**src/rtl/seg_scan_ctrl_if.sv**
```systemverilog
// seg_scan_ctrl_if
//   Load-side bus for seg_scan_ctrl: a valid/ready transfer of four BCD
//   digits plus the one-cycle error pulse returned for a rejected value.
//
//   load_valid  producer -> ctrl   load_data is valid
//   load_ready  ctrl -> producer   shadow register free, transfer may occur
//   load_data   producer -> ctrl   [3:0] digit 0 (rightmost) .. [15:12] digit 3
//   load_err    ctrl -> producer   accepted value contained a nibble > 9
//
//   master: the producer of display values
//   slave : seg_scan_ctrl

interface seg_scan_ctrl_if;
    logic        load_valid;
    logic        load_ready;
    logic [15:0] load_data;
    logic        load_err;

    modport master (
        output load_valid,
        output load_data,
        input  load_ready,
        input  load_err
    );

    modport slave (
        input  load_valid,
        input  load_data,
        output load_ready,
        output load_err
    );
endinterface

```
**src/rtl/seg_scan_ctrl.sv**
```systemverilog
// seg_scan_ctrl
//   Time-multiplexing front end for a 4-digit seven-segment decoder.
//   A 4-digit BCD value is loaded into a shadow register and copied into
//   the active register only at a frame boundary (end of digit 3's slot),
//   so a frame never shows a mix of old and new digits. Digits 0..3 are
//   scanned round-robin; each slot starts with BLANK_CNT dark clocks to
//   suppress ghosting. {disp_sel, disp_val} feeds the decoder directly.
//
//   Optional feature: define LZ_BLANK_EN for leading-zero blanking of
//   digits 3..1 (digit 0 is always shown when masked in).
//
// Ports
//   clk         system clock, rising edge
//   rst_n       synchronous reset, active low
//   ld          load bus (seg_scan_ctrl_if.slave)
//   digit_mask  per-digit enable, 1 = digit may light
//   disp_sel    one-hot active-high digit enable, 0 = all dark
//   disp_val    BCD value of the selected digit (holds while dark)
//   frame_done  one-cycle pulse after the last edge of digit 3's slot
//
// Parameters
//   DIV_CNT     clocks per digit slot (>= 2)
//   BLANK_CNT   dark clocks at the start of each slot (< DIV_CNT)
//
// state | meaning
// ------+----------------------------------------------------------
// BLANK | slot counter < BLANK_CNT, all digits dark
// ON    | slot counter >= BLANK_CNT, selected digit may light

module seg_scan_ctrl #(
    parameter int DIV_CNT   = 100000,
    parameter int BLANK_CNT = 1000
) (
    input  logic                clk,
    input  logic                rst_n,
    seg_scan_ctrl_if.slave      ld,
    input  logic [3:0]          digit_mask,
    output logic [3:0]          disp_sel,
    output logic [3:0]          disp_val,
    output logic                frame_done
);

    localparam int CW = (DIV_CNT > 2) ? $clog2(DIV_CNT) : 1;
    localparam logic [CW-1:0] CNT_LAST  = CW'(DIV_CNT - 1);
    localparam logic [CW-1:0] BLANK_LIM = CW'(BLANK_CNT);

    typedef enum logic {
        S_BLANK = 1'b0,
        S_ON    = 1'b1
    } state_t;

    state_t          state;
    logic [CW-1:0]   cnt;
    logic [1:0]      idx;
    logic [3:0][3:0] active;
    logic [3:0][3:0] shadow;
    logic            pending;

    logic [CW-1:0]   cnt_nxt;
    logic [1:0]      idx_nxt;
    logic            cnt_last;
    logic            boundary;
    logic            load_fire;
    logic            load_bad;
    logic [3:0]      lz_dark;
    logic            lit_en;

    always_comb begin
        cnt_last  = (cnt == CNT_LAST);
        cnt_nxt   = cnt_last ? '0 : cnt + 1'b1;
        idx_nxt   = cnt_last ? idx + 2'd1 : idx;
        boundary  = cnt_last && (idx == 2'd3);
        load_fire = ld.load_valid && ld.load_ready;
        load_bad  = (ld.load_data[3:0]   > 4'd9) || (ld.load_data[7:4]   > 4'd9) ||
                    (ld.load_data[11:8]  > 4'd9) || (ld.load_data[15:12] > 4'd9);
    end

    // A digit is a leading zero when it and every higher digit are zero.
    always_comb begin
        lz_dark = 4'b0000;
`ifdef LZ_BLANK_EN
        lz_dark[3] = (active[3] == 4'd0);
        lz_dark[2] = lz_dark[3] && (active[2] == 4'd0);
        lz_dark[1] = lz_dark[2] && (active[1] == 4'd0);
`endif
    end

    always_comb begin
        lit_en = (state == S_ON) && digit_mask[idx] && !lz_dark[idx];
    end

    always_ff @(posedge clk) begin
        if (!rst_n) begin
            state         <= S_BLANK;
            cnt           <= '0;
            idx           <= 2'd0;
            active        <= '0;
            shadow        <= '0;
            pending       <= 1'b0;
            disp_sel      <= 4'b0000;
            disp_val      <= 4'd0;
            frame_done    <= 1'b0;
            ld.load_ready <= 1'b1;
            ld.load_err   <= 1'b0;
        end else begin
            cnt <= cnt_nxt;
            idx <= idx_nxt;

            // State tracks the counter value it will hold after this edge,
            // so state and cnt always describe the same clock.
            if (cnt_nxt < BLANK_LIM) begin
                state <= S_BLANK;
            end else begin
                state <= S_ON;
            end

            // Outputs reflect the pre-edge counter/state: one clock behind.
            if (lit_en) begin
                disp_sel <= 4'b0001 << idx;
                disp_val <= active[idx];
            end else begin
                disp_sel <= 4'b0000;
            end

            frame_done  <= boundary;
            ld.load_err <= load_fire && load_bad;

            // load_ready is only high while nothing is pending, so a load
            // accepted on the boundary edge never collides with the copy:
            // the copy sees the old pending flag and the new data waits.
            if (boundary && pending) begin
                active        <= shadow;
                pending       <= 1'b0;
                ld.load_ready <= 1'b1;
            end

            if (load_fire && !load_bad) begin
                shadow        <= ld.load_data;
                pending       <= 1'b1;
                ld.load_ready <= 1'b0;
            end
        end
    end

endmodule
```
**src/flat_wrapper.sv**
```systemverilog
// flat-port wrapper written by rule: the top's interface ports become plain ports
module seg_scan_ctrl_flat 
#(
    parameter int DIV_CNT   = 100000,
    parameter int BLANK_CNT = 1000
)
  (clk, rst_n, digit_mask, disp_sel, disp_val, frame_done, ld_load_valid, ld_load_data, ld_load_ready, ld_load_err);
  seg_scan_ctrl_if ld_i ();
  input  logic clk;
  input  logic rst_n;
  input  logic [3:0] digit_mask;
  output logic [3:0] disp_sel;
  output logic [3:0] disp_val;
  output logic frame_done;
  input wire logic [$bits(ld_i.load_valid)-1:0] ld_load_valid;
  input wire logic [$bits(ld_i.load_data)-1:0] ld_load_data;
  output wire logic [$bits(ld_i.load_ready)-1:0] ld_load_ready;
  output wire logic [$bits(ld_i.load_err)-1:0] ld_load_err;
  assign ld_i.load_valid = ld_load_valid;
  assign ld_i.load_data = ld_load_data;
  assign ld_load_ready = ld_i.load_ready;
  assign ld_load_err = ld_i.load_err;
  seg_scan_ctrl #(.DIV_CNT(DIV_CNT), .BLANK_CNT(BLANK_CNT)) u_core (.clk(clk), .rst_n(rst_n), .ld(ld_i), .digit_mask(digit_mask), .disp_sel(disp_sel), .disp_val(disp_val), .frame_done(frame_done));
endmodule
```
**config.mk**
```make
export PLATFORM = ihp-sg13g2
export DESIGN_NAME = seg_scan_ctrl_flat
export DESIGN_NICKNAME = d
export VERILOG_FILES = /design/src/rtl/seg_scan_ctrl_if.sv /design/src/rtl/seg_scan_ctrl.sv /design/src/flat_wrapper.sv
export SDC_FILE = /design/constraint.sdc
export NUM_CORES = 1
export LEC_CHECK = 0
export ABC_AREA = 1
export BUFFER_PORTS_ARGS = -buffer_cell sg13g2_buf_2
export CORE_ASPECT_RATIO = 1.1
export CORE_UTILIZATION = 64
export CTS_BUF_LIST = sg13g2_buf_8
export CTS_CLUSTER_DIAMETER = 80
export DETAILED_ROUTE_END_ITERATION = 10
export PLACE_DENSITY = 0.95
export SYNTH_ARGS = -nofsm -noshare
export SYNTH_HDL_FRONTEND = slang
export SYNTH_SLANG_ARGS = --single-unit
```
**constraint.sdc**
```tcl
create_clock -name clk -period 2.46 [get_ports clk]
set_input_delay 0.369 -clock clk [delete_from_list [all_inputs] [get_ports clk]]
set_output_delay 0.369 -clock clk [all_outputs]
set_load 0.01 [all_outputs]
```
==> reports/results.txt, run 1 <==
Initial DRC Count - 259
Top cells by count, synth - dfrbpq_1 (64), inv_1 (60), a21oi_1 (43)
Setup WS post-layout - 0.7711 ns
CTS tree - built
Worst slew pin tran - 0.4032 ns
Dpl ws - 0.7997 ns
Port bufs - 33
Die Y-Extent - 132.0 µm
Critical Path RT - 2.56 ns
Setup violations, final - 0
Tap Count - 0
Wire per inst - 19.50 µm
I/O Pins - 34
Fin. Hold Viols - 0
Max Cap Viol - 0
Drt via density - 5.379
Antenna violations before repair - 0
RSZ-0062 raised after global routing - false
Clock sink count - 64
Min Tclk post-route - 1.689 ns
YS warnings - 1
Peak VDD IR - 4783 µV
Sequential share of the synthesized area - 57.31%
Antenna-violating nets left - 0
Delay of the slowest critical-path stage - 0.25 ns
Count of pins over their slew limit - 0
Buffers plus inverters on the worst setup path - 0
Layout fillers - 327
CP Cell Sequence - nand2_2 -> nor3_2 -> nand3_1 -> nor3_2 -> nand4_1 -> nand2_1 -> nand3_1 -> nor2b_2 -> nand3_1 -> nand2_1 -> nand2_1
CP Capture Point - u_core.state$_SDFF_PN0_
CP Depth - 11
Max Freq - 592.1 MHz
Worst path arrival time - 1.79 ns
Startpoint of the lowest-slack register-to-register path - u_core.cnt[0]$_SDFF_PP0_
Pin count of the biggest net entering global routing - 17
Initial Util - 65.90%
CP Class - reg2reg
R2R Setup Slk - 0.77 ns
Status - finished with violations
Max-fanout violation count - 1
Synth top area cells - dfrbpq_1 (57%), a21oi_1 (7.1%), o21ai_1 (7.0%), inv_1 (6.0%), nand2_1 (5.4%)
CTS Buf Count - 17
Initial DRT Pass Iterations - 4
Reg2Reg Capture Point - u_core.state$_SDFF_PN0_
Vias in the first global route - 2,538
Row count - 25
Nets@finish - 492
Worst hold stages - 1
Min-Delay Path Class - reg2reg
Critical path startpoint - u_core.cnt[0]$_SDFF_PP0_
Startpoint types - flop
Mapped Cells - 350
Total negative setup slack - 0 ns
Antenna diode count - 0
Clock transition at the registers of the reported paths - 0.03 ns
Gpl congestion - 0.4990
Post-CTS Resized - 0
Worst Skew - 0.005844 ns
Vias - 2,512
Avg Inst Size Synth - 15.63 µm²
Post-DP HPWL - 6861 µm
Grt ovf - 0
Final instance count without filler cells - 467
Prevailing post-synth register cell - dfrbpq_1
Leading area contributor after synthesis - dfrbpq_1
Critical path endpoint category - flop
Slowest cell on the critical path - nand4_1
Die area - 0.01625 mm²
Tcrit/Tclk final - 68.66%
Top-area cell type share of the netlist area - 57.31%
Distinct cells, synth - 26
Clock root buffer - buf_8
Slew margin rel. - 83.92%
Most frequent cell after synthesis - dfrbpq_1
Worst-path fanout max - 6
Mapped Area - 0.005470 mm²
Placed cell count - 450
Area Growth Syn to Fin - 21.53%
Global-route wire length before repair - 15,380 µm
GRT Overall Usage - 8.360%
Leak pwr - 143.2 nW
Register-to-Register Path Depth - 11
CTS Hold Buffers Added - 0
Share of cells above drive strength 1 - 13.06%
Core Region - 0.008301 mm²
Worst path top cell family by delay - simple AND/OR/NAND/NOR gates
Final WL - 9106 µm
Die Width - 123.2 µm
Deepest clock path buffer count - 2
Post-CTS Setup Bufs - 0
Clk Latency, worst-skew pair - 0.22 ns
Remaining DRCs - 0
H-tree lvl count - 4
Failing checks - max-fanout violations
Register bit total from synthesis - 64
Pwr dens - 342.1 mW/mm²
-- registers in the layout, indices dropped and copies added, names as in the netlist --
signal,cells
u_core.idx,2
u_core.disp_val,4
u_core.frame_done,1
u_core.shadow,16
u_core.active,16
u_core.cnt,17
u_core.state,1
u_core.ld.load_err,1
u_core.pending,1
u_core.ld.load_ready,1
u_core.disp_sel,4
-- layout make-up --
cell class	count	area [µm²]	area share, %
repair buffers	51	430.0	6.468
inverters	60	326.6	4.913
multi-input cells	211	1891	28.44
flip-flops and latches	64	3135	47.16
clock buffers	17	401.0	6.032
tie cells	64	464.5	6.987
-- report_power, final --
| group | switching [W] | internal [W] | total, W |
|---|---|---|---|
| registers | 0.00000670 | 0.00143 | 0.00144 |
| logic | 0.0000446 | 0.0000229 | 0.0000675 |
| clock network | 0.000269 | 0.000501 | 0.000770 |
-- placed cells by master (no fill, tap or decap), types with 4 or more instances in the layout --
master and instances:
a21oi_1 43, nor3_1 9, nand3_1 15, dfrbpq_1 64, buf_2 33, inv_1 60
buf_1 18, nand2_2 4, o21ai_1 42, nand2_1 41, tiehi 64, nor2_1 28
buf_8 17, a221oi_1 4
-- per-layer routing --
layer	routed length (µm)	GRT usage, %
Metal2	5450	24.80
Metal3	3223	10.45
Metal4	432	0.2035
Metal5	0	0
-- how the worst min path moves through the flow --
stage                                     from                             to  slack [ns]
finish              u_core.idx[0]$_SDFFE_PN0P_  u_core.disp_sel[0]$_SDFF_PP0_        0.28
global placement    u_core.idx[0]$_SDFFE_PN0P_  u_core.disp_sel[0]$_SDFF_PP0_        0.25
detailed placement  u_core.idx[0]$_SDFFE_PN0P_  u_core.disp_sel[0]$_SDFF_PP0_        0.27
CTS                 u_core.idx[0]$_SDFFE_PN0P_  u_core.disp_sel[0]$_SDFF_PP0_        0.28
floorplan             u_core.cnt[0]$_SDFF_PP0_       u_core.cnt[0]$_SDFF_PP0_        0.26
global route        u_core.idx[0]$_SDFFE_PN0P_  u_core.disp_sel[0]$_SDFF_PP0_        0.30
-- metrics by stage --
stage	hold WS (ns)	power, W	utilization (%)	cell area (µm²)
2_1_floorplan	0.2557	0.001488	-	5928
3_3_place_gp	0.2548	0.001509	75.26	6247
3_5_place_dp	0.2691	0.001512	75.26	6247
4_1_cts	0.2844	0.002282	80.09	6648
5_1_grt	0.2991	0.002334	80.09	6648
6_report	0.2795	0.002275	80.09	6648
-- worst reg2reg max path, delay by kind of cell, from the launching register on --
kind / cells / stage delay (ns)
flip-flops: 1 / 0.21
AND/OR/NAND/NOR: 11 / 1.38
-- cell families after synthesis --
kind of cell	Yosys count	share of synthesized area, %
buffers and inverters	74	7.994
other	1	0.1327
flip-flops	64	57.31
AND/OR/NAND/NOR	116	18.01
XOR/XNOR	3	0.7960
AO/OA/AOI/OAI	92	15.75
Power figures use the tool's default switching activity.
==> inputs of run 2 (changes only) <==
--- a/config.mk
+++ b/config.mk
@@ -8,11 +8,11 @@
 export ABC_AREA = 1
 export BUFFER_PORTS_ARGS = -buffer_cell sg13g2_buf_2
 export CORE_ASPECT_RATIO = 1.1
-export CORE_UTILIZATION = 64
+export CORE_UTILIZATION = 59
 export CTS_BUF_LIST = sg13g2_buf_8
 export CTS_CLUSTER_DIAMETER = 80
 export DETAILED_ROUTE_END_ITERATION = 10
-export PLACE_DENSITY = 0.95
+export PLACE_DENSITY = 0.93
 export SYNTH_ARGS = -nofsm -noshare
 export SYNTH_HDL_FRONTEND = slang
 export SYNTH_SLANG_ARGS = --single-unit
==> constraint.sdc (replaced) <==
create_clock -name clk -period 1.7 [get_ports clk]
set_input_delay 0.255 -clock clk [delete_from_list [all_inputs] [get_ports clk]]
set_output_delay 0.255 -clock clk [all_outputs]
set_load 0.01 [all_outputs]
==> reports/results.txt, run 2 (synthesis gave the netlist of run 1 again) <==
Min Tclk post-route - 1.682 ns (was 1.689 ns)
Worst slew pin tran - 0.3140 ns (was 0.4032 ns)
Wire per inst - 21.88 µm (was 19.50 µm)
Critical Path RT - 1.81 ns (was 2.56 ns)
Most frequent cells in the layout - tiehi (64), dfrbpq_1 (62), inv_1 (60) (was dfrbpq_1 (64), tiehi (64), inv_1 (60))
Remaining DRCs - 0 (unchanged)
Die Width - 126.8 µm (was 123.2 µm)
Drt via density - 5.637 (was 5.379)
Peak VDD IR - 5223 µV (was 4783 µV)
Initial DRC Count - 330 (was 259)
Clk Latency, worst-skew pair - 0.23 ns (was 0.22 ns)
CTS Hold Buffers Added - 0 (unchanged)
Core Util, Final - 76.90% (was 80.09%)
Vias - 2,813 (was 2,512)
Max Cap Viol - 0 (unchanged)
Slew margin rel. - 87.48% (was 83.92%)
Leak pwr - 173.8 nW (was 143.2 nW)
Worst hold stages - 3 (was 1)
Register-to-Register Path Depth - 12 (was 11)
Status - finished with violations (unchanged)
RSZ-0062 raised after global routing - true (was false)
Global-route wire length before repair - 16,000 µm (was 15,380 µm)
Post-DP HPWL - 7258 µm (was 6861 µm)
CTS Buf Count - 17 (unchanged)
Vias in the first global route - 2,607 (was 2,538)
Commonest non-fill, non-tap cell in the layout - tiehi
Clock root buffer - buf_8 (unchanged)
Biggest register - u_core.cnt (unchanged)
Tap Count - 0 (unchanged)
Final instance area - 0.006893 mm² (was 0.006648 mm²)
Initial DRT Pass Iterations - 4 (unchanged)
Hold Path Sink - u_core.shadow[4]$_SDFFE_PN0P_ (was u_core.disp_sel[0]$_SDFF_PP0_)
Worst-path fanout max - 6 (unchanged)
Nets@finish - 524 (was 492)
Clock transition at the registers of the reported paths - 0.03 ns (about the same)
Die Y-Extent - 136.0 µm (was 132.0 µm)
R2R Setup Slk - 0.02 ns (was 0.77 ns)
H-tree lvl count - 4 (unchanged)
Fin. Hold Viols - 0 (unchanged)
CP Class - reg2reg (unchanged)
Max reg flops - 17 (unchanged)
Worst path arrival time - 1.79 ns (about the same)
Max Freq - 594.6 MHz (was 592.1 MHz)
Layout fillers - 369 (was 327)
Clock sink count - 64 (unchanged)
Pin count of the biggest net entering global routing - 17 (unchanged)
Startpoint of the lowest-slack register-to-register path - u_core.cnt[2]$_SDFF_PP0_ (was u_core.cnt[0]$_SDFF_PP0_)
CTS tree - built (unchanged)
Antenna violations before repair - 0 (unchanged)
Critical path endpoint category - flop (unchanged)
Core Region - 0.008963 mm² (was 0.008301 mm²)
Grt ovf - 0 (unchanged)
Max-fanout violation count - 1 (unchanged)
Min-Delay Path Class - in2reg (was reg2reg)
Area Growth Syn to Fin - 26.00% (was 21.53%)
Port bufs - 33 (unchanged)
I/O Pins - 34 (unchanged)
Failing checks - max-fanout violations (unchanged)
Min-delay src - ld_load_data[4] (was u_core.idx[0]$_SDFFE_PN0P_)
Worst Skew - 0.01180 ns (was 0.005844 ns)
Die area - 0.01724 mm² (was 0.01625 mm²)
Gpl congestion - 0.4904 (was 0.4990)
Share of cells above drive strength 1 - 13.03% (was 13.06%)
Final WL - 10,920 µm (was 9106 µm)
Reg2Reg Capture Point - u_core.state$_SDFF_PN0_ (unchanged)
Count of pins over their slew limit - 0 (unchanged)
Pwr dens - 481.8 mW/mm² (was 342.1 mW/mm²)
Startpoint types - flop (unchanged)
Tcrit/Tclk final - 98.94% (was 68.66%)
Initial Util - 61.03% (was 65.90%)
Largest registers - u_core.cnt x17, u_core.active x16, u_core.shadow x16 (unchanged)
Placed Area - 0.006283 mm² (was 0.006247 mm²)
Antenna-violating nets left - 0 (unchanged)
Antenna diode count - 0 (unchanged)
Setup violations, final - 0 (unchanged)
Deepest clock path buffer count - 2 (unchanged)
Row count - 26 (was 25)
GRT Overall Usage - 8.618% (was 8.360%)
## run 2: worst max-delay path by stage
stage                        startpoint                 endpoint
6_report       u_core.cnt[2]$_SDFF_PP0_  u_core.state$_SDFF_PN0_
3_5_place_dp   u_core.cnt[0]$_SDFF_PP0_  u_core.state$_SDFF_PN0_
2_1_floorplan  u_core.cnt[0]$_SDFF_PP0_  u_core.state$_SDFF_PN0_
5_1_grt        u_core.cnt[0]$_SDFF_PP0_  u_core.state$_SDFF_PN0_
4_1_cts        u_core.cnt[0]$_SDFF_PP0_  u_core.state$_SDFF_PN0_
3_3_place_gp   u_core.cnt[0]$_SDFF_PP0_  u_core.state$_SDFF_PN0_
## run 2: final cells by class
cell class / count / area [µm²] / share of cell area [%]
Sequential cell: 64 / 3139 / 45.54
Multi-Input combinational cell: 211 / 1898 / 27.53
Timing Repair Buffer: 83 / 664.1 / 9.634
Tie cell: 64 / 464.5 / 6.739
Clock buffer: 17 / 401.0 / 5.817
Inverter: 60 / 326.6 / 4.738
## run 2: power by group
group / switching, W / internal, W / total, W
Combinational: 0.0000714 / 0.0000394 / 0.000111
Sequential: 0.00000975 / 0.00207 / 0.00208
Clock: 0.000405 / 0.000725 / 0.00113
## run 2: worst max-delay path, cell delays in order, from the launching register on
cell and delay (ns):
dfrbpq_1 0.20, inv_1 0.07, nor3_2 0.16, nand3_1 0.20, nor3_2 0.22, nand4_1 0.15, buf_2 0.12, nor3_2 0.08
nand3_1 0.11, nand2_1 0.07, nor2b_2 0.04, nor2_1 0.09, nand2_1 0.06
## run 2: stage by stage
step                hold slack [ns]  total power (W)  worst slack (ns)  instances  setup TNS [ns]
CTS                          0.1850         0.003311           0.02585        472               0
global placement             0.2658         0.002185            0.2356        455               0
floorplan                    0.2557         0.002153            0.3311        413               0
finish                       0.1972         0.003321           0.01809        499               0
global route                 0.1799         0.003414           -0.1146        499          -1.077
detailed placement           0.2823         0.002191           0.04563        455               0
## run 2: what timing repair did
action	CTS	global route
endpoints found under the setup margin	0	5
setup buffers	0	28
gates resized for setup	0	3
## run 2: per-layer routing
| metal | track usage [%] | up-vias | wire (µm) |
|---|---|---|---|
| Metal5 | 0 | - | 16 |
| Metal4 | 0.5650 | 2 | 1014 |
| Metal3 | 11.27 | 133 | 3867 |
| Metal2 | 24.52 | 1248 | 6021 |
| Metal1 | - | 1430 | - |
